Note: the PDK is modified. The flow below ran on ASAP7 with modified .lib files, in which the cells' delays, pin capacitances and power were randomly rescaled. The results are therefore not those of the original ASAP7. The other PDK files (.lef, .gds, wire RC) are unchanged.

### config.mk
export PLATFORM = asap7
export DESIGN_NAME = branch_cond_unit_flat
export DESIGN_NICKNAME = d
export VERILOG_FILES = /design/src/rtl/branch_cond_unit_if.sv /design/src/rtl/branch_cond_unit.sv /design/src/flat_wrapper.sv
export SDC_FILE = /design/constraint.sdc
export NUM_CORES = 1
export LEC_CHECK = 0
export BUFFER_PORTS_ARGS = -buffer_cell BUFx2_ASAP7_75t_R
export CORE_ASPECT_RATIO = 0.9
export CORE_MARGIN = 1.2
export CORE_UTILIZATION = 55
export CORNER = WC
export DETAILED_ROUTE_END_ITERATION = 8
export PLACE_DENSITY_LB_ADDON = 0.12
export SLEW_MARGIN = 25
export SYNTH_ARGS = -nofsm -noshare
export SYNTH_HDL_FRONTEND = slang
export SYNTH_SLANG_ARGS = --single-unit
export WC_NLDM_LIB_FILES = /design/modified/asap7sc7p5t_AO_RVT_SS_nldm_211120.lib /design/modified/asap7sc7p5t_INVBUF_RVT_SS_nldm_220122.lib /design/modified/asap7sc7p5t_OA_RVT_SS_nldm_211120.lib /design/modified/asap7sc7p5t_SIMPLE_RVT_SS_nldm_211120.lib /design/modified/asap7sc7p5t_SEQ_RVT_SS_nldm_220123.lib
### constraint.sdc
# times in ps, capacitances in fF
create_clock -name clk -period 1430 [get_ports clk]
set_input_delay 429 -clock clk [delete_from_list [all_inputs] [get_ports clk]]
set_output_delay 429 -clock clk [all_outputs]
set_load 0.5 [all_outputs]
### src/rtl/branch_cond_unit_if.sv
// Bus bundle between the branch condition unit and its producer/consumer.
// The unit side uses the slave modport; the driving side uses master.
interface branch_cond_unit_if #(
   parameter int W = 16
);
   logic          flags_we;
   logic [2:0]    flags_in;
   logic          req_valid;
   logic          req_ready;
   logic [2:0]    req_cond;
   logic [W-1:0]  req_pc;
   logic [W-1:0]  req_target;
   logic          resp_valid;
   logic          resp_ready;
   logic          resp_taken;
   logic [W-1:0]  resp_next_pc;
   logic [2:0]    flags_q;
   logic          sticky_v;
   logic          sticky_clr;

   modport master (
      output flags_we, flags_in, req_valid, req_cond, req_pc, req_target,
             resp_ready, sticky_clr,
      input  req_ready, resp_valid, resp_taken, resp_next_pc, flags_q, sticky_v
   );

   modport slave (
      input  flags_we, flags_in, req_valid, req_cond, req_pc, req_target,
             resp_ready, sticky_clr,
      output req_ready, resp_valid, resp_taken, resp_next_pc, flags_q, sticky_v
   );
endinterface

### src/rtl/branch_cond_unit.sv
// Branch condition unit: holds ALU flags {V,N,Z}, resolves branch conditions and
// hands the next PC to fetch through a single-entry valid/ready output register.
module branch_cond_unit #(
   parameter int W      = 16,
   parameter int PC_INC = 1
) (
   input logic              clk,
   input logic              rst_n,
   branch_cond_unit_if.slave bus
);

   localparam logic [W-1:0] PcIncW = W'(PC_INC);

   typedef enum logic {
      IDLE = 1'b0,
      FULL = 1'b1
   } state_t;

   state_t        state_q, state_d;
   logic [2:0]    flagsReg_q;
   logic          sticky_q;
   logic          respTaken_q;
   logic [W-1:0]  respPc_q;

   logic          reqReady;
   logic          respValid;
   logic          accept;
   logic [2:0]    eff;
   logic          lessThan;
   logic          condTaken;
   logic [W-1:0]  nextPc;

   always_ff @(posedge clk or negedge rst_n) begin
      if (!rst_n) begin
         state_q <= IDLE;
      end else begin
         state_q <= state_d;
      end
   end

   always_comb begin
      state_d = state_q;
      case (state_q)
         IDLE: begin
            if (bus.req_valid) begin
               state_d = FULL;
            end
         end
         FULL: begin
            if (bus.resp_ready && !bus.req_valid) begin
               state_d = IDLE;
            end
         end
         default: state_d = IDLE;
      endcase
   end

   // req_ready depends on resp_ready only, never on req_valid.
   always_comb begin
      reqReady  = 1'b0;
      respValid = 1'b0;
      case (state_q)
         IDLE: begin
            reqReady  = 1'b1;
            respValid = 1'b0;
         end
         FULL: begin
            reqReady  = bus.resp_ready;
            respValid = 1'b1;
         end
         default: begin
            reqReady  = 1'b0;
            respValid = 1'b0;
         end
      endcase
   end

   assign accept = bus.req_valid & reqReady;

   // A flag load in the acceptance cycle is bypassed straight into evaluation.
   always_comb begin
      eff       = bus.flags_we ? bus.flags_in : flagsReg_q;
      lessThan  = eff[1] ^ eff[2];
      condTaken = 1'b0;
      case (bus.req_cond)
         3'b000:  condTaken = 1'b1;
         3'b001:  condTaken = eff[0];
         3'b010:  condTaken = ~eff[0];
         3'b011:  condTaken = lessThan;
         3'b100:  condTaken = lessThan | eff[0];
         3'b101:  condTaken = ~lessThan;
         3'b110:  condTaken = ~lessThan & ~eff[0];
         3'b111:  condTaken = eff[2];
         default: condTaken = 1'b0;
      endcase
      nextPc = condTaken ? bus.req_target : bus.req_pc + PcIncW;
   end

   always_ff @(posedge clk or negedge rst_n) begin
      if (!rst_n) begin
         respTaken_q <= 1'b0;
         respPc_q    <= '0;
      end else if (accept) begin
         respTaken_q <= condTaken;
         respPc_q    <= nextPc;
      end
   end

   // Sticky overflow: a V=1 load wins over a same-cycle clear.
   always_ff @(posedge clk or negedge rst_n) begin
      if (!rst_n) begin
         flagsReg_q <= 3'b000;
         sticky_q   <= 1'b0;
      end else begin
         if (bus.flags_we) begin
            flagsReg_q <= bus.flags_in;
         end
         if (bus.flags_we && bus.flags_in[2]) begin
            sticky_q <= 1'b1;
         end else if (bus.sticky_clr) begin
            sticky_q <= 1'b0;
         end
      end
   end

   assign bus.req_ready    = reqReady;
   assign bus.resp_valid   = respValid;
   assign bus.resp_taken   = respTaken_q;
   assign bus.resp_next_pc = respPc_q;
   assign bus.flags_q      = flagsReg_q;
   assign bus.sticky_v     = sticky_q;

endmodule

### src/flat_wrapper.sv
// flat-port wrapper written by rule: the top's interface ports become plain ports
module branch_cond_unit_flat 
#(
   parameter int W      = 16,
   parameter int PC_INC = 1
)
  (clk, rst_n, bus_flags_we, bus_flags_in, bus_req_valid, bus_req_cond, bus_req_pc, bus_req_target, bus_resp_ready, bus_sticky_clr, bus_req_ready, bus_resp_valid, bus_resp_taken, bus_resp_next_pc, bus_flags_q, bus_sticky_v);
  branch_cond_unit_if #(.W(W)) bus_i ();
  input logic clk;
  input logic rst_n;
  input wire logic [$bits(bus_i.flags_we)-1:0] bus_flags_we;
  input wire logic [$bits(bus_i.flags_in)-1:0] bus_flags_in;
  input wire logic [$bits(bus_i.req_valid)-1:0] bus_req_valid;
  input wire logic [$bits(bus_i.req_cond)-1:0] bus_req_cond;
  input wire logic [$bits(bus_i.req_pc)-1:0] bus_req_pc;
  input wire logic [$bits(bus_i.req_target)-1:0] bus_req_target;
  input wire logic [$bits(bus_i.resp_ready)-1:0] bus_resp_ready;
  input wire logic [$bits(bus_i.sticky_clr)-1:0] bus_sticky_clr;
  output wire logic [$bits(bus_i.req_ready)-1:0] bus_req_ready;
  output wire logic [$bits(bus_i.resp_valid)-1:0] bus_resp_valid;
  output wire logic [$bits(bus_i.resp_taken)-1:0] bus_resp_taken;
  output wire logic [$bits(bus_i.resp_next_pc)-1:0] bus_resp_next_pc;
  output wire logic [$bits(bus_i.flags_q)-1:0] bus_flags_q;
  output wire logic [$bits(bus_i.sticky_v)-1:0] bus_sticky_v;
  assign bus_i.flags_we = bus_flags_we;
  assign bus_i.flags_in = bus_flags_in;
  assign bus_i.req_valid = bus_req_valid;
  assign bus_i.req_cond = bus_req_cond;
  assign bus_i.req_pc = bus_req_pc;
  assign bus_i.req_target = bus_req_target;
  assign bus_i.resp_ready = bus_resp_ready;
  assign bus_i.sticky_clr = bus_sticky_clr;
  assign bus_req_ready = bus_i.req_ready;
  assign bus_resp_valid = bus_i.resp_valid;
  assign bus_resp_taken = bus_i.resp_taken;
  assign bus_resp_next_pc = bus_i.resp_next_pc;
  assign bus_flags_q = bus_i.flags_q;
  assign bus_sticky_v = bus_i.sticky_v;
  branch_cond_unit #(.W(W), .PC_INC(PC_INC)) u_core (.clk(clk), .rst_n(rst_n), .bus(bus_i));
endmodule
### asap7_excerpts/config.mk
# Excerpt of asap7/config.mk
# The design's config.mk overrides what is set with ?=.
export DONT_USE_CELLS          = *x1p*_ASAP7* *xp*_ASAP7*
export DONT_USE_CELLS          += SDF* ICG*
export PLACE_DENSITY ?= 0.60
export MIN_ROUTING_LAYER       ?= M2
export MIN_CLK_ROUTING_LAYER   ?= M4
export MAX_ROUTING_LAYER       ?= M7
### asap7_excerpts/tech.lef
# Excerpt of asap7/lef/asap7_tech_1x_201209.lef
LAYER M1
  TYPE ROUTING ;
  DIRECTION VERTICAL ;
  PITCH 0.036 ;
  WIDTH 0.018 ;
END M1
LAYER M2
  TYPE ROUTING ;
  DIRECTION HORIZONTAL ;
  WIDTH 0.018 ;
  PITCH 0.045 0.036 ;
END M2
LAYER M3
  TYPE ROUTING ;
  DIRECTION VERTICAL ;
  PITCH 0.036 ;
  WIDTH 0.018 ;
END M3
LAYER M4
  TYPE ROUTING ;
  DIRECTION HORIZONTAL ;
  PITCH 0.048 ;
  WIDTH 0.024 ;
END M4
LAYER M5
  TYPE ROUTING ;
  DIRECTION VERTICAL ;
  PITCH 0.048 ;
  WIDTH 0.024 ;
END M5
LAYER M6
  TYPE ROUTING ;
  DIRECTION HORIZONTAL ;
  PITCH 0.064 ;
  WIDTH 0.032 ;
END M6
LAYER M7
  TYPE ROUTING ;
  DIRECTION VERTICAL ;
  PITCH 0.064 ;
  WIDTH 0.032 ;
  TYPE ROUTING ;
  DIRECTION VERTICAL ;
END M7
# Excerpt of asap7/lef/asap7sc7p5t_28_R_1x_220121a.lef
SITE asap7sc7p5t
  CLASS CORE ;
  SIZE 0.054 BY 0.270 ;
END asap7sc7p5t
### asap7_excerpts/setRC.tcl
# Excerpt of asap7/setRC.tcl
# Resistance in kohm and capacitance in fF, per um of wire. Final timing uses extracted values instead.
set_layer_rc -layer M2 -resistance 4.62311E-02 -capacitance 1.84542E-01
set_layer_rc -layer M3 -resistance 3.63251E-02 -capacitance 1.53955E-01
set_layer_rc -layer M4 -resistance 2.03083E-02 -capacitance 1.89434E-01
set_layer_rc -layer M5 -resistance 1.93005E-02 -capacitance 1.71593E-01
set_layer_rc -layer M6 -resistance 1.18619E-02 -capacitance 1.76146E-01
set_layer_rc -layer M7 -resistance 1.25311E-02 -capacitance 1.47030E-01
set_wire_rc -signal -resistance 3.23151E-02 -capacitance 1.73323E-01
set_wire_rc -clock -resistance 5.13971E-02 -capacitance 1.44549E-01
### asap7_excerpts/modified/cells.lib
/* modified .lib (not the original values) */
/* Excerpt of the modified library that the flow read. It holds, for a selection of cell families,
   the type with the most total area after synthesis of the first run. Some cells of the worst setup
   path after synthesis of the first run are included. Some of that path's arcs have their delay
   table, with only the index points near the path's slews and loads. Where several tables fit an
   arc's edges, the slowest sets its delay; tables that set no delay on this path are left out.
   Further tables are examples, with their first few index points only. Units and nominal
   conditions, the same in each file, are given once. Everything else is left out. */
/* /design/modified/asap7sc7p5t_AO_RVT_SS_nldm_211120.lib (modified) */
library (asap7sc7p5t_AO_RVT_SS_nldm_211120) {
  delay_model : table_lookup;
  capacitive_load_unit (1,ff);
  leakage_power_unit : "1pW";
  time_unit : "1ps";
  voltage_unit : "1V";
  input_threshold_pct_fall : 50;
  input_threshold_pct_rise : 50;
  nom_voltage : 0.63;
  output_threshold_pct_fall : 50;
  output_threshold_pct_rise : 50;
  slew_lower_threshold_pct_fall : 10;
  slew_lower_threshold_pct_rise : 10;
  slew_upper_threshold_pct_fall : 90;
  slew_upper_threshold_pct_rise : 90;
  lu_table_template (delay_template_7x7_x1) {
    variable_1 : input_net_transition;
    variable_2 : total_output_net_capacitance;
  }
  power_lut_template (power_template_7x7_x1) {
    variable_1 : input_transition_time;
    variable_2 : total_output_net_capacitance;
  }
  cell (AO21x1_ASAP7_75t_R) {
    area : 0.08748;
    pin (Y) {
      direction : output;
      function : "(A1 * A2) + (B)";
      max_capacitance : 46.08;
      timing () {
        related_pin : "B";
        timing_sense : positive_unate;
        timing_type : combinational;
        when : "(!A1 * A2)";
        cell_fall (delay_template_7x7_x1) {
          index_1 ("10, 20, 40, 80");
          index_2 ("0.72, 1.44");
          values ( \
            "34.1843, 39.037", \
            "36.6457, 41.5105", \
            "41.5878, 46.455", \
            "48.7202, 53.9403" \
          );
        }
      }
    }
    pin (A1) {
      direction : input;
      capacitance : 0.627697;
      rise_capacitance : 0.627697;
      fall_capacitance : 0.618613;
    }
    pin (A2) {
      direction : input;
      capacitance : 0.644467;
      rise_capacitance : 0.644177;
      fall_capacitance : 0.644467;
    }
    pin (B) {
      direction : input;
      capacitance : 0.645552;
      rise_capacitance : 0.640916;
      fall_capacitance : 0.645552;
    }
  }
  cell (AOI221x1_ASAP7_75t_R) {
    area : 0.20412;
    leakage_power () {
      value : 692.886;
    }
    pin (Y) {
      direction : output;
      function : "(!A1 * !B1 * !C) + (!A1 * !B2 * !C) + (!A2 * !B1 * !C) + (!A2 * !B2 * !C)";
      max_capacitance : 46.08;
      internal_power () {
        related_pin : "C";
        when : "(!A1 * !A2 * !B1 * !B2)";
        rise_power (power_template_7x7_x1) {
          index_1 ("5, 10");
          index_2 ("0.72, 1.44, 2.88");
          values ( \
            "0.131263, 0.132678, 0.133644", \
            "0.1303, 0.130796, 0.131519" \
          );
        }
      }
    }
    pin (A1) {
      direction : input;
      capacitance : 1.00148;
      rise_capacitance : 0.986771;
      fall_capacitance : 1.00148;
    }
    pin (A2) {
      direction : input;
      capacitance : 0.946388;
      rise_capacitance : 0.941626;
      fall_capacitance : 0.946388;
    }
    pin (B1) {
      direction : input;
      capacitance : 1.003;
      rise_capacitance : 0.992869;
      fall_capacitance : 1.003;
    }
    pin (B2) {
      direction : input;
      capacitance : 0.954324;
      rise_capacitance : 0.95077;
      fall_capacitance : 0.954324;
    }
    pin (C) {
      direction : input;
      capacitance : 0.996278;
      rise_capacitance : 0.996278;
      fall_capacitance : 0.994211;
    }
  }
}
/* /design/modified/asap7sc7p5t_INVBUF_RVT_SS_nldm_220122.lib (modified) */
library (asap7sc7p5t_INVBUF_RVT_SS_nldm_211120) {
  lu_table_template (delay_template_7x7_x1) {
    variable_1 : input_net_transition;
    variable_2 : total_output_net_capacitance;
  }
  power_lut_template (power_template_7x7_x1) {
    variable_1 : input_transition_time;
    variable_2 : total_output_net_capacitance;
  }
  cell (BUFx2_ASAP7_75t_R) {
    area : 0.0729;
    leakage_power () {
      value : 1414.43;
    }
    pin (Y) {
      direction : output;
      function : "A";
      max_capacitance : 92.16;
      timing () {
        related_pin : "A";
        timing_sense : positive_unate;
        timing_type : combinational;
        cell_fall (delay_template_7x7_x1) {
          index_1 ("20, 40, 80");
          index_2 ("5.76, 11.52");
          values ( \
            "47.3275, 62.4096", \
            "54.6149, 69.5405", \
            "66.7915, 81.9555" \
          );
        }
      }
    }
    pin (A) {
      direction : input;
      capacitance : 0.531825;
      rise_capacitance : 0.531825;
      fall_capacitance : 0.531694;
    }
  }
  cell (INVx1_ASAP7_75t_R) {
    area : 0.04374;
    leakage_power () {
      value : 417.223;
    }
    pin (Y) {
      direction : output;
      function : "!A";
      max_capacitance : 46.08;
      internal_power () {
        related_pin : "A";
        rise_power (power_template_7x7_x1) {
          index_1 ("5, 10, 20");
          index_2 ("0.72, 1.44");
          values ( \
            "0.057527, 0.0584151", \
            "0.0558826, 0.0571484", \
            "0.0539983, 0.0548734" \
          );
        }
      }
    }
    pin (A) {
      direction : input;
      capacitance : 0.561403;
      rise_capacitance : 0.561403;
      fall_capacitance : 0.560769;
    }
  }
  cell (INVx2_ASAP7_75t_R) {
    area : 0.05832;
    pin (Y) {
      direction : output;
      function : "!A";
      max_capacitance : 92.16;
      timing () {
        related_pin : "A";
        timing_sense : negative_unate;
        timing_type : combinational;
        cell_fall (delay_template_7x7_x1) {
          index_1 ("10, 20, 40, 80");
          index_2 ("1.44, 2.88");
          values ( \
            "12.681, 17.4209", \
            "16.9765, 22.5065", \
            "22.897, 30.5957", \
            "30.9092, 41.8494" \
          );
        }
      }
    }
    pin (A) {
      direction : input;
      capacitance : 1.07608;
      rise_capacitance : 1.07608;
      fall_capacitance : 1.07442;
    }
  }
}
/* /design/modified/asap7sc7p5t_OA_RVT_SS_nldm_211120.lib (modified) */
library (asap7sc7p5t_OA_RVT_SS_nldm_211120) {
  lu_table_template (delay_template_7x7_x1) {
    variable_1 : input_net_transition;
    variable_2 : total_output_net_capacitance;
  }
  cell (OA211x2_ASAP7_75t_R) {
    area : 0.11664;
    pin (Y) {
      direction : output;
      function : "(A1 * B * C) + (A2 * B * C)";
      max_capacitance : 92.16;
      timing () {
        related_pin : "B";
        timing_sense : positive_unate;
        timing_type : combinational;
        when : "(A1 * A2 * C)";
        cell_fall (delay_template_7x7_x1) {
          index_1 ("5, 10, 20, 40");
          index_2 ("1.44, 2.88");
          values ( \
            "53.2022, 59.4722", \
            "54.9126, 61.2001", \
            "58.1472, 64.4321", \
            "65.2419, 71.5225" \
          );
        }
      }
    }
    pin (A1) {
      direction : input;
      capacitance : 0.606374;
      rise_capacitance : 0.603072;
      fall_capacitance : 0.606374;
    }
    pin (A2) {
      direction : input;
      capacitance : 0.64508;
      rise_capacitance : 0.64508;
      fall_capacitance : 0.644477;
    }
    pin (B) {
      direction : input;
      capacitance : 0.489022;
      rise_capacitance : 0.489022;
      fall_capacitance : 0.482313;
    }
    pin (C) {
      direction : input;
      capacitance : 0.502709;
      rise_capacitance : 0.502709;
      fall_capacitance : 0.49348;
    }
  }
  cell (OA21x2_ASAP7_75t_R) {
    area : 0.10206;
    leakage_power () {
      value : 1048.19;
    }
    pin (Y) {
      direction : output;
      function : "(A1 * B) + (A2 * B)";
      max_capacitance : 92.16;
    }
    pin (A1) {
      direction : input;
      capacitance : 0.687427;
      rise_capacitance : 0.681164;
      fall_capacitance : 0.687427;
    }
    pin (A2) {
      direction : input;
      capacitance : 0.727518;
      rise_capacitance : 0.727518;
      fall_capacitance : 0.726474;
    }
    pin (B) {
      direction : input;
      capacitance : 0.712355;
      rise_capacitance : 0.712355;
      fall_capacitance : 0.704233;
    }
  }
}
/* /design/modified/asap7sc7p5t_SIMPLE_RVT_SS_nldm_211120.lib (modified) */
library (asap7sc7p5t_SIMPLE_RVT_SS_nldm_211120) {
  lu_table_template (delay_template_7x7_x1) {
    variable_1 : input_net_transition;
    variable_2 : total_output_net_capacitance;
  }
  cell (AND4x1_ASAP7_75t_R) {
    area : 0.10206;
    leakage_power () {
      value : 498.024;
    }
    pin (Y) {
      direction : output;
      function : "(A * B * C * D)";
      max_capacitance : 46.08;
      timing () {
        related_pin : "C";
        timing_sense : positive_unate;
        timing_type : combinational;
        cell_fall (delay_template_7x7_x1) {
          index_1 ("10, 20, 40");
          index_2 ("0.72, 1.44");
          values ( \
            "37.2387, 43.4619", \
            "42.8118, 49.057", \
            "52.845, 59.1255" \
          );
        }
      }
    }
    pin (A) {
      direction : input;
      capacitance : 0.680265;
      rise_capacitance : 0.679456;
      fall_capacitance : 0.680265;
    }
    pin (B) {
      direction : input;
      capacitance : 0.628457;
      rise_capacitance : 0.628457;
      fall_capacitance : 0.617622;
    }
    pin (C) {
      direction : input;
      capacitance : 0.62399;
      rise_capacitance : 0.62399;
      fall_capacitance : 0.611271;
    }
    pin (D) {
      direction : input;
      capacitance : 0.647572;
      rise_capacitance : 0.647572;
      fall_capacitance : 0.633206;
    }
  }
  cell (NAND2x1_ASAP7_75t_R) {
    area : 0.08748;
    leakage_power () {
      value : 377.363;
    }
    pin (Y) {
      direction : output;
      function : "(!A) + (!B)";
      max_capacitance : 46.08;
      timing () {
        related_pin : "A";
        timing_sense : negative_unate;
        timing_type : combinational;
        cell_rise (delay_template_7x7_x1) {
          index_1 ("5, 10");
          index_2 ("0.72, 1.44");
          values ( \
            "22.3424, 29.4268", \
            "24.7965, 31.9418" \
          );
        }
      }
    }
    pin (A) {
      direction : input;
      capacitance : 1.23012;
      rise_capacitance : 1.23012;
      fall_capacitance : 1.18692;
    }
    pin (B) {
      direction : input;
      capacitance : 1.22951;
      rise_capacitance : 1.22939;
      fall_capacitance : 1.22951;
    }
  }
  cell (NOR2x1_ASAP7_75t_R) {
    area : 0.08748;
    leakage_power () {
      value : 568.063;
    }
    pin (Y) {
      direction : output;
      function : "(!A * !B)";
      max_capacitance : 46.08;
      timing () {
        related_pin : "A";
        timing_sense : negative_unate;
        timing_type : combinational;
        cell_rise (delay_template_7x7_x1) {
          index_1 ("5, 10");
          index_2 ("0.72, 1.44");
          values ( \
            "14.5025, 19.3386", \
            "16.1999, 21.0719" \
          );
        }
      }
    }
    pin (A) {
      direction : input;
      capacitance : 1.02482;
      rise_capacitance : 0.99527;
      fall_capacitance : 1.02482;
    }
    pin (B) {
      direction : input;
      capacitance : 1.04166;
      rise_capacitance : 1.04166;
      fall_capacitance : 1.03978;
    }
  }
  cell (OR2x2_ASAP7_75t_R) {
    area : 0.08748;
    pin (Y) {
      direction : output;
      function : "(A) + (B)";
      max_capacitance : 92.16;
      timing () {
        related_pin : "B";
        timing_sense : positive_unate;
        timing_type : combinational;
        cell_rise (delay_template_7x7_x1) {
          index_1 ("20, 40");
          index_2 ("1.44, 2.88");
          values ( \
            "50.9756, 59.7843", \
            "62.4352, 71.2114" \
          );
        }
      }
    }
    pin (A) {
      direction : input;
      capacitance : 0.55345;
      rise_capacitance : 0.543632;
      fall_capacitance : 0.55345;
    }
    pin (B) {
      direction : input;
      capacitance : 0.569581;
      rise_capacitance : 0.569581;
      fall_capacitance : 0.568404;
    }
  }
  cell (OR4x1_ASAP7_75t_R) {
    area : 0.10206;
    leakage_power () {
      value : 640.429;
    }
    pin (Y) {
      direction : output;
      function : "(A) + (B) + (C) + (D)";
      max_capacitance : 46.08;
    }
    pin (A) {
      direction : input;
      capacitance : 0.648166;
      rise_capacitance : 0.648166;
      fall_capacitance : 0.644869;
    }
    pin (B) {
      direction : input;
      capacitance : 0.59656;
      rise_capacitance : 0.589073;
      fall_capacitance : 0.59656;
    }
    pin (C) {
      direction : input;
      capacitance : 0.591848;
      rise_capacitance : 0.582598;
      fall_capacitance : 0.591848;
    }
    pin (D) {
      direction : input;
      capacitance : 0.614187;
      rise_capacitance : 0.60289;
      fall_capacitance : 0.614187;
    }
  }
  cell (TIEHIx1_ASAP7_75t_R) {
    area : 0.04374;
    leakage_power () {
      value : 0.462693;
    }
    pin (H) {
      direction : output;
      function : "1";
    }
  }
  cell (XNOR2x2_ASAP7_75t_R) {
    area : 0.16038;
    leakage_power () {
      value : 1377.58;
    }
    pin (Y) {
      direction : output;
      function : "(A * B) + (!A * !B)";
      max_capacitance : 92.16;
      timing () {
        related_pin : "A";
        timing_sense : positive_unate;
        timing_type : combinational;
        when : "B";
        cell_rise (delay_template_7x7_x1) {
          index_1 ("5, 10, 20");
          index_2 ("1.44, 2.88");
          values ( \
            "34.1595, 40.4636", \
            "35.5771, 41.8835", \
            "38.3712, 44.666" \
          );
        }
      }
    }
    pin (A) {
      direction : input;
      capacitance : 1.01045;
      rise_capacitance : 1.00954;
      fall_capacitance : 1.01045;
    }
    pin (B) {
      direction : input;
      capacitance : 0.961846;
      rise_capacitance : 0.961846;
      fall_capacitance : 0.866486;
    }
  }
}
/* /design/modified/asap7sc7p5t_SEQ_RVT_SS_nldm_220123.lib (modified) */
library (asap7sc7p5t_SEQ_RVT_SS_nldm_220123) {
  lu_table_template (delay_template_7x7) {
    variable_1 : input_net_transition;
    variable_2 : total_output_net_capacitance;
  }
  power_lut_template (passive_power_template_7x1) {
    variable_1 : input_transition_time;
  }
  cell (DFFASRHQNx1_ASAP7_75t_R) {
    area : 0.37908;
    leakage_power () {
      value : 2803.07;
    }
    pin (QN) {
      direction : output;
      function : "IQN";
      max_capacitance : 46.08;
      timing () {
        related_pin : "CLK";
        timing_sense : non_unate;
        timing_type : rising_edge;
        cell_rise (delay_template_7x7) {
          index_1 ("5, 10");
          index_2 ("0.72, 1.44, 2.88");
          values ( \
            "119.904, 132.832, 154.269", \
            "122.832, 135.784, 157.215" \
          );
        }
      }
    }
    pin (CLK) {
      direction : input;
      capacitance : 0.399263;
      rise_capacitance : 0.399263;
      fall_capacitance : 0.398724;
      internal_power () {
        when : "(!D * !RESETN * !SETN * !QN)";
        rise_power (passive_power_template_7x1) {
          index_1 ("5, 10");
          values ( \
            "0.159201, 0.158022" \
          );
        }
      }
    }
    pin (D) {
      direction : input;
      capacitance : 0.485586;
      rise_capacitance : 0.485586;
      fall_capacitance : 0.479958;
    }
    pin (RESETN) {
      direction : input;
      capacitance : 0.647703;
      rise_capacitance : 0.647703;
      fall_capacitance : 0.644981;
    }
    pin (SETN) {
      direction : input;
      capacitance : 0.944297;
      rise_capacitance : 0.944297;
      fall_capacitance : 0.943828;
    }
    ff (IQN,IQNN) {
      clear : "!SETN";
      clocked_on : "CLK";
      next_state : "!D";
      preset : "!RESETN";
    }
  }
}
# results with the modified .lib
# After elaboration in Yosys (flattened, before gate mapping)
# Cells that the tools add are included.
[totals] regBits=22 latch_bits=0 mem_bits_rw=0 rom_bits=0 inputBits=44 word_cells=35 memories=0
[classes] addsub=1 multipliers=0 n_div=0 n_lt_le_gt_ge=0 eq_ne=7 n_shift=0 muxes=10 n_bitwise=7 n_reduce_logical=5
[op_table] operator="$add 16x1->16 const B" count=1
[op_table] operator="$mux 16" count=1
[op_table] operator="$eq 3x3->1 const B" count=4
[op_table] operator="$pmux 1 s8" count=1
[op_table] operator="$eq 3x2->1 const B" count=2
[op_table] operator="$pmux 1 s2" count=3
[op_table] operator="$mux 1" count=4
[op_table] operator="$eq 3x1->1 const B" count=1
[op_table] operator="$logic_not 3->1" count=1
[op_table] operator="$mux 3" count=1
[op_table] operator="$not 1->1" count=3
[op_table] operator="$and 1x1->1" count=2
[op_table] operator="$logic_and 1x1->1" count=2
[op_table] operator="$reduce_bool 2->1" count=1
[op_table] operator="$logic_not 1->1" count=1
[op_table] operator="$or 1x1->1" count=1
[op_table] operator="$xor 1x1->1" count=1

# Depth between registers and ports, before layout
# Gate-level depths: netlist of the first run.
[logic_depth] depth_word=6 ltp_mapped=11 mapped_depth_nobuf=8

# Worst setup path before layout of the first run
# No wires, ideal clock.
[synth_path] path_type="in2reg" from="input port bus_flags_we" to="register u_core.respPc_q[15], in the netlist u_core.bus.resp_next_pc[15]" arrival_time_ps=941.2 required_time_ps=1366.4 slack_ps=425.2 cell_stages=11 n_path_buf=3 path_cell_list="BUFx4f OR2x2 AND2x2 INVx2 OR4x1 AO21x1 OA211x2 BUFx3 BUFx2 AND4x1 AOI221x1"
[synth_via] elab_cells_between_ends=8
[synth_rtl] element="start: declaration" line_no="flat_wrapper.sv:11" rtl="input wire logic [$bits(bus_i.flags_we)-1:0] bus_flags_we;"
[synth_rtl] element="$mux 3 *"
[synth_rtl] element="net u_core.eff[0]" line_no="branch_cond_unit.sv:28" rtl="logic [2:0] eff;"
[synth_rtl] element="$not 1->1" line_no="branch_cond_unit.sv:88, branch_cond_unit.sv:92"
[synth_rtl] element="$and 1x1->1" line_no="branch_cond_unit.sv:92" rtl="3'b110: condTaken = ~lessThan & ~eff[0];"
[synth_rtl] element="$pmux 1 s8 *" line_no="branch_cond_unit.sv:85" rtl="case (bus.req_cond)"
[synth_rtl] element="$mux 16 *" line_no="branch_cond_unit.sv:96" rtl="nextPc = condTaken ? bus.req_target : bus.req_pc + PcIncW;"
[synth_rtl] element="end signal: assignment" line_no="branch_cond_unit.sv:105" rtl="respPc_q <= nextPc;"
[synth_rtl] element="end: declaration" line_no="branch_cond_unit.sv:23" rtl="logic [W-1:0] respPc_q;"
# Mark *: on every way through the listed nets, which the timed path passes. The rest lies on a longest branch.
# A chain may end at the register's enable or synchronous reset.

# Worst setup path in the final report of the first run
[layout_path] from="input port bus_flags_we" to="register u_core.respPc_q[11], in the netlist u_core.bus.resp_next_pc[11]"
# The elaborated chain is that of the path after synthesis.

# The excerpt's cells in the synthesized netlist of the first run
[synth_cells_by_type] cell="DFFASRHQNx1" count=22 total_area_um2=8.340
[synth_cells_by_type] cell="AOI221x1" count=13 total_area_um2=2.654
[synth_cells_by_type] cell="INVx1" count=44 total_area_um2=1.925
[synth_cells_by_type] cell="AND4x1" count=17 total_area_um2=1.735
[synth_cells_by_type] cell="OA21x2" count=9 total_area_um2=0.919
[synth_cells_by_type] cell="XNOR2x2" count=5 total_area_um2=0.802
[synth_cells_by_type] cell="BUFx2" count=8 total_area_um2=0.583
[synth_cells_by_type] cell="AO21x1" count=6 total_area_um2=0.525
[synth_cells_by_type] cell="NOR2x1" count=5 total_area_um2=0.437
[synth_cells_by_type] cell="NAND2x1" count=4 total_area_um2=0.350
[synth_cells_by_type] cell="OA211x2" count=3 total_area_um2=0.350
[synth_cells_by_type] cell="OR4x1" count=3 total_area_um2=0.306
[synth_cells_by_type] cell="OR2x2" count=3 total_area_um2=0.262
[synth_cells_by_type] cell="INVx2" count=2 total_area_um2=0.117
[synth_cells_by_type] cell="TIEHIx1" count=1 total_area_um2=0.044
[synth_cells_by_type] cell="other types (14)" count=39 total_area_um2=4.549
[synth_cells_by_type] cell="all cells" count=184 total_area_um2=23.897

# Worst setup path after synthesis of the first run, arc by arc
# No wires, ideal clock.
[synth_path_start] path_type="in2reg" input_arrival_ps=429.0
[synth_path_arcs] cell="BUFx4f" arc="A -> Y" edge_in_out="rise -> rise" input_slew_ps=0.0 fanout=6 output_load_fF=5.20 arc_delay_ps=26.7
[synth_path_arcs] cell="OR2x2" arc="B -> Y" edge_in_out="rise -> rise" input_slew_ps=25.4 fanout=1 output_load_fF=0.55 arc_delay_ps=48.6
[synth_path_arcs] cell="AND2x2" arc="A -> Y" edge_in_out="rise -> rise" input_slew_ps=21.4 fanout=2 output_load_fF=1.70 arc_delay_ps=51.6
[synth_path_arcs] cell="INVx2" arc="A -> Y" edge_in_out="rise -> fall" input_slew_ps=31.4 fanout=3 output_load_fF=1.82 arc_delay_ps=22.1
[synth_path_arcs] cell="OR4x1" arc="D -> Y" edge_in_out="fall -> fall" input_slew_ps=22.3 fanout=1 output_load_fF=0.65 arc_delay_ps=98.0
[synth_path_arcs] cell="AO21x1" arc="B -> Y" edge_in_out="fall -> fall" input_slew_ps=35.7 fanout=1 output_load_fF=0.48 arc_delay_ps=38.9
[synth_path_arcs] cell="OA211x2" arc="B -> Y" edge_in_out="fall -> fall" input_slew_ps=14.0 fanout=1 output_load_fF=0.62 arc_delay_ps=52.6
[synth_path_arcs] cell="BUFx3" arc="A -> Y" edge_in_out="fall -> fall" input_slew_ps=20.5 fanout=9 output_load_fF=7.35 arc_delay_ps=43.7
[synth_path_arcs] cell="BUFx2" arc="A -> Y" edge_in_out="fall -> fall" input_slew_ps=32.8 fanout=10 output_load_fF=6.00 arc_delay_ps=52.6
[synth_path_arcs] cell="AND4x1" arc="C -> Y" edge_in_out="fall -> fall" input_slew_ps=38.3 fanout=1 output_load_fF=0.99 arc_delay_ps=54.4
[synth_path_arcs] cell="AOI221x1" arc="C -> Y" edge_in_out="fall -> rise" input_slew_ps=25.5 fanout=1 output_load_fF=0.49 arc_delay_ps=22.7
[synth_capture] arrival_time_ps=941.2 required_time_ps=1366.4 slack_ps=425.2

# results with the modified .lib
==> flow_summary_export.csv, run 1 <==
group,metric,value,unit
run_status,outcome,"complete, no violations",
synth,synth_top_area_share,34.9,%
power_and_ir_drop,p_per_area,1120,nW/um^2
clock_tree,cts.reportedPaths.clkPinSlew,59,ps
timing,min_period,1035,ps
timing,rsz0062_at_grt,"false",
floorplanning,dieArea,80.9,sq um
power_and_ir_drop,clock_power_share,17.2,%
synth,synthAdderAreaFrac,0,%
synth,synth_flop_cell,"DFFASRHQNx1",
power_and_ir_drop,leakagePower,155,nW
timing,slew_headroom,34.5,%
power_and_ir_drop,combPwrFrac,42.7,%
power_and_ir_drop,p_int,0.0000200,W
power_and_ir_drop,power_frac_seq,40.0,%
worst_hold_path,hold_path.class,"flop to flop",
synth,synth_cell_types,29,
detailed_routing,routedWlPerCell,1.67,microns
final_layout,syn2layout_area_growth,28.7,%
final_layout,fin_nets,313,
synth,syn_avg_cell_area,0.130,sq um
worst_setup_path,reg2reg_from,"u_core.bus.flags_q[1]",
worst_setup_path,path_common_cell,"OA211x2",
worst_setup_path,crit_path_end_kind,"flop",
placement,gp_congestion,0.512,
clock_tree,cts-root-buf,"BUFx2",
power_and_ir_drop,ir_drop,0.000436,V
worst_setup_path,cpPeakStageDelay,142,ps
synth,yosys_register_bits,22,
clock_tree,cts_tree,"built",
synth,yosysMostFrequentCell,"INVx1",
synth,yosysWarnings,1,
detailed_routing,drt_iter0_drc,15,
worst_setup_path,critPathLaunch,"bus_flags_we",
floorplanning,rows,22,
worst_setup_path,path_delay_family,"simple AND/OR/NAND/NOR gates",
timing,fmax,0.967,GHz
grt,grt_use_total,8.11,%
worst_setup_path,worstSetupPathType,"input port to flop",
clock_tree,cts_hold_buf,0,
worst_setup_path,required,1466,ps
synth,yosysSeqAreaShare,34.9,%
worst_setup_path,start_kind,"input port",
floorplanning,start_util,58.7,%
detailed_routing,viasPerCell,6.32,
synth,synth_comb_area_leader,"compound AO/OA/AOI/OAI gates",
synth,async_reset_ff_share,100,%
timing,finalHoldViolations,0,
synth,synth-simple-area-share,23.9,%
timing,setup_viol,0,
grt,grt_overflow,0,
run,drv_cap,0,
final_layout,num_antenna_cells,0,
floorplanning,ios,67,
worst_setup_path,critPathMaxFanout,18,
synth,netlist_area,23.9,sq um
power_and_ir_drop,switchingPower,0.0000142,W
synth,netlist_top_cells_count,"INVx1 (44), DFFASRHQNx1 (22), AND4x1 (17), AOI221x1 (13), AND2x2 (10)",
timing,min_period_over_period,72.4,%
power_and_ir_drop,total_power,0.0000344,W
floorplanning,core,40.7,sq um
timing,tightest_slew,210,ps
synth,synth_area_leaders,"DFFASRHQNx1 (35%), AOI221x1 (11%), INVx1 (8.1%), AND4x1 (7.3%), OA21x2 (3.8%)",
synth,syn_inst,184,
floorplanning,die_y,8.65,microns
placement,hpwl,434,microns
synth,synth_compound_area_share,25.4,%
clock_tree,cts_made_buffers,3,
floorplanning,die-width,9.35,microns
timing,finClkSkew,6.48,ps
clock_tree,cts_setup_buffers,0,
worst_setup_path,crit_buf_inv,2,
worst_setup_path,crit_arrival,1071,ps
clock_tree,cts_sinks,22,
worst_hold_path,holdCritStartpoint,"u_core.bus.sticky_v",
clock_tree,h-tree-depth,1,
clock_tree,clk_path_buf_depth,2,
timing,slew_violations,0,
grt,grt_start_max_net_pins,23,
synth,synth-xor-area-share,3.36,%
worst_setup_path,crit_path_top_delay_cell,"NAND2x2",
detailed_routing,num_vias,1973,
clock_tree,insertion_delay,74,ps
power_and_ir_drop,switching_share,41.3,%
detailed_routing,drt_pre_antenna_iters,2,
detailed_routing,drt_wl_total,520,microns
detailed_routing,ant_nets,0,
detailed_routing,drc,0,
timing,fin_setup_tns,0,ps
synth,synth_largest_area_cell,"DFFASRHQNx1",
grt,grt_pass1_wl,862,microns
final_layout,drive_gt1_share,41.4,%
worst_setup_path,worstPathCellList,"BUFx2, OR2x2, AND2x2, INVx2, OR4x1, AO21x1, OA211x2, NAND2x2, OA211x2",
grt,grt_pass1_vias,1888,
clock_tree,cts_resized,0,
placement,numPortBuffers,66,
==> stage by stage <==
stage	setup WS [ps]	instances	hold slack, ps	utilization (%)	instance area [sq um]
2_1_floorplan	425	205	126	-	24.8
3_3_place_gp	310	306	134	74.1	30.2
3_5_place_dp	308	308	135	74.8	30.5
4_1_cts	403	312	132	75.5	30.8
5_1_grt	384	312	139	75.5	30.8
6_report	395	312	132	75.5	30.8
==> cells in the final DEF, fill, tap and decap left out, types with 3 or more instances in the layout <==
cell,Yosys,layout
BUFx2,8,71
INVx1,44,44
DFFASRHQNx1,22,22
TIEHIx1,1,22
AND4x1,17,17
AOI221x1,13,13
AND2x2,10,10
OA21x2,9,9
AND3x1,7,7
AOI21x1,6,6
AO21x1,6,6
NOR2x1,5,5
XNOR2x2,5,5
NAND2x1,4,4
OR2x2,3,3
OR4x1,3,3
OA211x2,3,3
AO221x1,3,3
==> flip-flops by register name (all words and copies together), names as in the netlist <==
register,count
u_core.bus.flags_q,3
u_core.bus.resp_taken,1
u_core.state_q,1
u_core.bus.sticky_v,1
u_core.bus.resp_next_pc,16
==> power groups by stage <==
stage	registers [W]	logic (W)	clock network, W
floorplan	0.0000137	0.00000901	0
global placement	0.0000140	0.0000145	0
detailed placement	0.0000140	0.0000148	0
CTS	0.0000138	0.0000148	0.00000604
global route	0.0000139	0.0000158	0.00000660
finish	0.0000138	0.0000147	0.00000592
==> path summary, 6_finish.rpt <==
path                                                    end  depth (start not counted)  slack, ps
worst min register to register          u_core.bus.sticky_v                          1        132
worst max register to register  u_core.bus.resp_next_pc[11]                          8        624
max in group asynchronous        u_core.bus.resp_next_pc[6]                          1       1048
worst max-delay path            u_core.bus.resp_next_pc[11]                          9        395
worst min-delay path                    u_core.bus.sticky_v                          1        132
min in group asynchronous                    u_core.state_q                          1        330
==> logic make-up after synthesis <==
logic type,Yosys count
and+or+nand+nor,55
AOI/OAI and AO/OA,44
other,1
xor gates and xnor gates,5
buffers and inverters,57
DFF,22
==> routing by layer <==
metal	vias to the layer above	routed length [microns]	GRT usage [%]
M3	158	229	14.3
M6	0	0	0
M7	-	0	0
M1	780	-	-
M4	41	69	3.83
M5	0	29	3.06
M2	994	191	18.8
==> worst register-to-register path: stages, from the launching register on <==
cell and delay, ps:
DFFASRHQNx1 174, NOR2x1 46, AOI21x1 51, INVx2 29, OR4x1 109, AO21x1 41
OA211x2 101, NAND2x2 145, OA211x2 79
==> cell type report <==
class	instances	area, sq um
tie cells	22	0.962
well taps	44	1.28
clock inverters	1	0.0729
repair buffers	70	5.25
clock buffers	3	0.219
multi-input cells	104	12.6
fillers	221	9.97
flip-flops and latches	22	8.34
inverters	46	2.04
Power figures use the tool's default switching activity.
==> inputs of run 2 (changes only) <==
--- a/config.mk
+++ b/config.mk
@@ -8,7 +8,7 @@
 export BUFFER_PORTS_ARGS = -buffer_cell BUFx2_ASAP7_75t_R
 export CORE_ASPECT_RATIO = 0.9
 export CORE_MARGIN = 1.2
-export CORE_UTILIZATION = 55
+export CORE_UTILIZATION = 46
 export CORNER = WC
 export DETAILED_ROUTE_END_ITERATION = 8
 export PLACE_DENSITY_LB_ADDON = 0.12
==> constraint.sdc (replaced) <==
# times in ps, capacitances in fF
create_clock -name clk -period 910 [get_ports clk]
set_input_delay 273 -clock clk [delete_from_list [all_inputs] [get_ports clk]]
set_output_delay 273 -clock clk [all_outputs]
set_load 0.5 [all_outputs]
# results with the modified .lib
==> flow_summary_export.csv, run 2 (synthesis results as in run 1) <==
group,metric,value,unit
timing,finalHoldViolations,0,
worst_setup_path,crit_buf_inv,3,
clock_tree,cts_made_buffers,3,
clock_tree,cts.reportedPaths.clkPinSlew,58,ps
worst_setup_path,crit_path_top_delay_cell,"OR4x1",
floorplanning,start_util,49.1,%
grt,grtUsagem2,17.3,%
grt,grt_util_m4,3.10,%
timing,finClkSkew,6.71,ps
clock_tree,cts_resized,0,
final_layout,drive_gt1_share,42.7,%
clock_tree,cts-root-buf,"BUFx2",
worst_setup_path,crit_arrival,848,ps
floorplanning,core,48.6,sq um
power_and_ir_drop,switchingPower,0.0000224,W
floorplanning,dieArea,92.3,sq um
final_layout,final_cell_mix,"BUFx2 (75), INVx1 (44), DFFASRHQNx1 (22), TIEHIx1 (22), AND4x1 (17)",
final_layout,multi_input_area,12.6,sq um
worst_setup_path,cpPeakStageDelay,103,ps
floorplanning,die-width,10.0,microns
grt,grt_pass1_wl,870,microns
placement,hpwl,454,microns
placement,placed_area,31.1,sq um
detailed_routing,viasPerCell,6.24,
detailed_routing,drt_iter0_drc,39,
timing,fin_setup_tns,0,ps
power_and_ir_drop,p_per_area,1800,nW/um^2
run_status,outcome,"complete, no violations",
worst_setup_path,start_kind,"input port",
detailed_routing,drt_wl_total,542,microns
worst_setup_path,path_delay_family,"simple AND/OR/NAND/NOR gates",
grt,grtUsagem3,12.1,%
grt,grt_pass1_vias,1877,
detailed_routing,routedWlPerCell,1.68,microns
power_and_ir_drop,p_int,0.0000343,W
timing,tightest_slew,144,ps
power_and_ir_drop,switching_share,39.4,%
final_layout,fin_nets,319,
final_layout,syn2layout_area_growth,31.8,%
final_layout,fin_cells,322,
final_layout,num_antenna_cells,0,
power_and_ir_drop,power_frac_seq,38.0,%
final_layout,largest_reg_flops,16,
clock_tree,h-tree-depth,1,
final_layout,register_area,8.34,sq um
timing,rsz0062_at_grt,"false",
timing,min_period_over_period,85.8,%
placement,place_inst,318,
grt,grt_start_max_net_pins,23,
clock_tree,cts_hold_buf,0,
clock_tree,cts_setup_buffers,0,
grt,grt_most_used_layer,"M2",
power_and_ir_drop,ir_drop,0.000485,V
clock_tree,clk_path_buf_depth,2,
detailed_routing,drc,0,
worst_setup_path,critPathMaxFanout,9,
worst_hold_path,hold_path.class,"flop to flop",
detailed_routing,ant_nets,0,
final_layout,final_area,31.5,sq um
timing,slew_violations,0,
detailed_routing,drt_pre_antenna_iters,3,
detailed_routing,num_vias,2008,
placement,numPortBuffers,66,
floorplanning,rows,24,
worst_setup_path,worstPathCellList,"BUFx2, OR2x2, AND2x2, INVx2, OR4x1, AO21x1, OA211x2, NAND2x2, BUFx2, AOI221x1",
placement,gp_congestion,0.564,
timing,fmax,1.28,GHz
floorplanning,ios,67,
grt,grt_use_total,7.26,%
final_layout,fin_util,64.8,%
worst_setup_path,required,977,ps
final_layout,final_common_cell,"BUFx2",
power_and_ir_drop,leakagePower,165,nW
timing,setup_viol,0,
timing,min_period,781,ps
power_and_ir_drop,combPwrFrac,41.7,%
grt,grt_overflow,0,
floorplanning,die_y,9.24,microns
worst_setup_path,crit_path_end_kind,"flop",
clock_tree,cts_sinks,22,
worst_setup_path,path_common_cell,"BUFx2",
worst_setup_path,worstSetupPathType,"input port to flop",
clock_tree,insertion_delay,74,ps
run,drv_cap,0,
power_and_ir_drop,clock_power_share,20.3,%
final_layout,fillCellCount,302,
clock_tree,cts_tree,"built",
timing,slew_headroom,54.9,%
==> run 2: cell types whose count changed in the layout (fill, tap and decap cells not counted) <==
cell	previous run	this run
BUFx8	0	1
BUFx2	71	75
BUFx3	0	1
BUFx6f	2	3
INVx3	1	0
==> run 2: worst reg2reg max path, stage delays in order, from the launching register on <==
cell and delay (ps):
DFFASRHQNx1 170, NOR2x1 47, AOI21x1 53, INVx2 34, OR4x1 112, AO32x1 58
AO21x1 49, BUFx3 62, AND4x1 61, AOI221x1 28
==> run 2: metrics by stage <==
stage / total power [W] / hold WS, ps / worst slack [ps]
after global placement: 0.0000455 / 135 / 39.2
after global routing: 0.0000598 / 137 / 116
after CTS: 0.0000572 / 133 / 131
final: 0.0000568 / 133 / 129
after floorplan: 0.0000356 / 126 / 61.2
after detailed placement: 0.0000459 / 135 / 35.3
==> run 2: final cells by class <==
type / count / share of cell area, %
tie cells: 22 / 3.05
clock buffers: 4 / 1.25
inverters: 46 / 6.48
well taps: 48 / 4.44
repair buffers: 76 / 18.3
flip-flops and latches: 22 / 26.5
multi-input cells: 104 / 40.0
==> run 2: per-layer routing <==
| metal | wire length [microns] | part of all wire [%] |
|---|---|---|
| M3 | 227 | 42 |
| M2 | 216 | 40 |
| M4 | 65 | 12 |
| M5 | 34 | 6.3 |
| M7 | 0 | 0 |
| M6 | 0 | 0 |
==> run 2: power groups by stage <==
stage          combinational, W  sequential, W   clock, W
3_5_place_dp          0.0000239      0.0000220          0
4_1_cts               0.0000240      0.0000216  0.0000117
3_3_place_gp          0.0000234      0.0000220          0
2_1_floorplan         0.0000141      0.0000215          0
6_report              0.0000237      0.0000216  0.0000115
5_1_grt               0.0000254      0.0000219  0.0000125
==> run 2: worst paths after layout <==
check | cells after the start | start | slack, ps | end
min in group asynchronous | 1 | rst_n | 172 | u_core.bus.flags_q[0]
hold reg to reg | 1 | u_core.bus.sticky_v | 133 | u_core.bus.sticky_v
hold / removal | 1 | u_core.bus.sticky_v | 133 | u_core.bus.sticky_v
setup / recovery | 10 | bus_flags_we | 129 | u_core.bus.resp_next_pc[13]
setup reg to reg | 9 | u_core.bus.flags_q[1] | 189 | u_core.bus.resp_next_pc[9]
max in group asynchronous | 1 | rst_n | 685 | u_core.bus.resp_next_pc[7]
==> inputs of run 3 (changes only) <==
--- a/config.mk
+++ b/config.mk
@@ -6,9 +6,11 @@
 export NUM_CORES = 1
 export LEC_CHECK = 0
 export BUFFER_PORTS_ARGS = -buffer_cell BUFx2_ASAP7_75t_R
+export CELL_PAD_IN_SITES_DETAIL_PLACEMENT = 1
+export CELL_PAD_IN_SITES_GLOBAL_PLACEMENT = 2
 export CORE_ASPECT_RATIO = 0.9
 export CORE_MARGIN = 1.2
-export CORE_UTILIZATION = 46
+export CORE_UTILIZATION = 34
 export CORNER = WC
 export DETAILED_ROUTE_END_ITERATION = 8
 export PLACE_DENSITY_LB_ADDON = 0.12
==> constraint.sdc (replaced) <==
# times in ps, capacitances in fF
create_clock -name clk -period 980 [get_ports clk]
set_input_delay 294 -clock clk [delete_from_list [all_inputs] [get_ports clk]]
set_output_delay 294 -clock clk [all_outputs]
set_load 0.5 [all_outputs]
# results with the modified .lib
==> flow_summary_export.csv, run 3 (synthesis results as in run 1) <==
group,metric,value,unit
timing,min_period,844,ps
final_layout,largest_reg_flops,16,
grt,grt_overflow,0,
floorplanning,die-width,11.2,microns
clock_tree,cts_tree,"built",
floorplanning,start_util,36.1,%
final_layout,register_area,8.34,sq um
run_status,outcome,"complete, no violations",
timing,min_period_over_period,86.1,%
clock_tree,cts-root-buf,"BUFx2",
timing,fin_setup_tns,0,ps
worst_setup_path,crit_path_end_kind,"flop",
detailed_routing,drc,0,
timing,rsz0062_at_grt,"false",
power_and_ir_drop,p_int,0.0000293,W
final_layout,fin_cells,326,
timing,finClkSkew,8.55,ps
power_and_ir_drop,combPwrFrac,42.8,%
detailed_routing,drt_iter0_drc,68,
floorplanning,rows,28,
grt,grt_start_max_net_pins,24,
power_and_ir_drop,power_frac_seq,39.2,%
final_layout,drive_gt1_share,41.9,%
power_and_ir_drop,total_power,0.0000509,W
placement,hpwl,481,microns
final_layout,multi_input_area,12.6,sq um
power_and_ir_drop,switchingPower,0.0000214,W
detailed_routing,routedWlPerCell,1.82,microns
detailed_routing,viasPerCell,6.16,
floorplanning,core,66.1,sq um
power_and_ir_drop,switching_share,42.0,%
final_layout,num_antenna_cells,0,
final_layout,fin_nets,315,
detailed_routing,drt_pre_antenna_iters,3,
power_and_ir_drop,leakagePower,154,nW
timing,slew_headroom,32.3,%
final_layout,fillCellCount,513,
timing,setup_viol,0,
power_and_ir_drop,ir_drop,0.000438,V
clock_tree,cts_hold_buf,0,
worst_setup_path,crit_arrival,908,ps
timing,slew_violations,0,
clock_tree,cts_setup_buffers,0,
grt,grt_pass1_vias,2064,
clock_tree,insertion_delay,77,ps
final_layout,final_cell_mix,"BUFx2 (73), INVx1 (44), DFFASRHQNx1 (22), TIEHIx1 (22), AND4x1 (17)",
detailed_routing,num_vias,2008,
final_layout,syn2layout_area_growth,30.3,%
grt,grt_pass1_wl,943,microns
timing,fmax,1.19,GHz
worst_hold_path,hold_path.class,"flop to flop",
run,drv_cap,0,
final_layout,final_common_cell,"BUFx2",
placement,place_inst,322,
power_and_ir_drop,clock_power_share,18.0,%
floorplanning,ios,67,
grt,grt_use_total,6.25,%
timing,finalHoldViolations,0,
final_layout,fin_util,47.1,%
placement,numPortBuffers,66,
clock_tree,cts_made_buffers,3,
detailed_routing,drt_wl_total,593,microns
clock_tree,cts_resized,0,
worst_setup_path,required,1045,ps
floorplanning,die_y,10.4,microns
clock_tree,h-tree-depth,1,
detailed_routing,ant_nets,0,
clock_tree,cts.reportedPaths.clkPinSlew,67,ps
worst_setup_path,critPathMaxFanout,10,
power_and_ir_drop,p_per_area,1630,nW/um^2
worst_setup_path,worstSetupPathType,"input port to flop",
floorplanning,dieArea,116,sq um
timing,tightest_slew,216,ps
clock_tree,clk_path_buf_depth,2,
placement,gp_congestion,0.537,
worst_setup_path,start_kind,"input port",
clock_tree,cts_sinks,22,
[run 3: changes by cell type in the layout (fill, tap and decap cells not counted), sizes merged]
cell  before  now
INV       46   47
BUF       80   75
[run 3: per-layer routing]
layer	up-vias	global-route usage, %	wire length [microns]
M1	784	-	-
M2	1080	13.6	249
M3	109	11.8	254
M4	35	2.83	54
M5	0	2.39	35
M6	0	0	0
M7	-	0	0
[run 3: cell type report]
type	count	area share, %
clock inverter	1	0.234
inverter	46	6.55
multi-input combinational	104	40.4
clock buffer	3	0.702
sequential	22	26.8
tap	56	5.24
tie	22	3.09
timing repair buffer	72	16.9
[run 3: worst paths after layout]
path | start | endpoint | slack [ps] | cells after the start
setup / recovery | bus_flags_we | u_core.bus.resp_next_pc[13] | 136 | 9
hold / removal | u_core.bus.sticky_v | u_core.bus.sticky_v | 129 | 1
hold reg to reg | u_core.bus.sticky_v | u_core.bus.sticky_v | 129 | 1
max in group asynchronous | rst_n | u_core.bus.resp_next_pc[9] | 732 | 1
setup reg to reg | u_core.bus.flags_q[2] | u_core.bus.resp_next_pc[13] | 235 | 7
min in group asynchronous | rst_n | u_core.bus.sticky_v | 192 | 1
[run 3: power by group through the flow]
stage                     combinational [W]   clock [W]  sequential [W]
after floorplan                   0.0000131           0       0.0000200
after global placement            0.0000219           0       0.0000204
after detailed placement          0.0000220           0       0.0000204
after CTS                         0.0000221  0.00000937       0.0000200
after global routing              0.0000234   0.0000101       0.0000202
final                             0.0000218  0.00000918       0.0000199
[run 3: worst max-delay path, stage by stage]
cell and delay (ps):
BUFx2 40, INVx1 41, AND2x2 82, OR4x1 117, AO21x1 42, OA211x2 88
NAND2x2 95, BUFx3 72, AOI221x1 33
[run 3: metrics by stage]
stage / hold slack (ps) / setup WS [ps] / area, sq um
5_1_grt: 131 / 123 / 31.1
4_1_cts: 129 / 143 / 31.1
6_report: 129 / 136 / 31.1
3_5_place_dp: 132 / 42.7 / 30.9
2_1_floorplan: 126 / 110 / 24.8
3_3_place_gp: 132 / 46.1 / 30.9
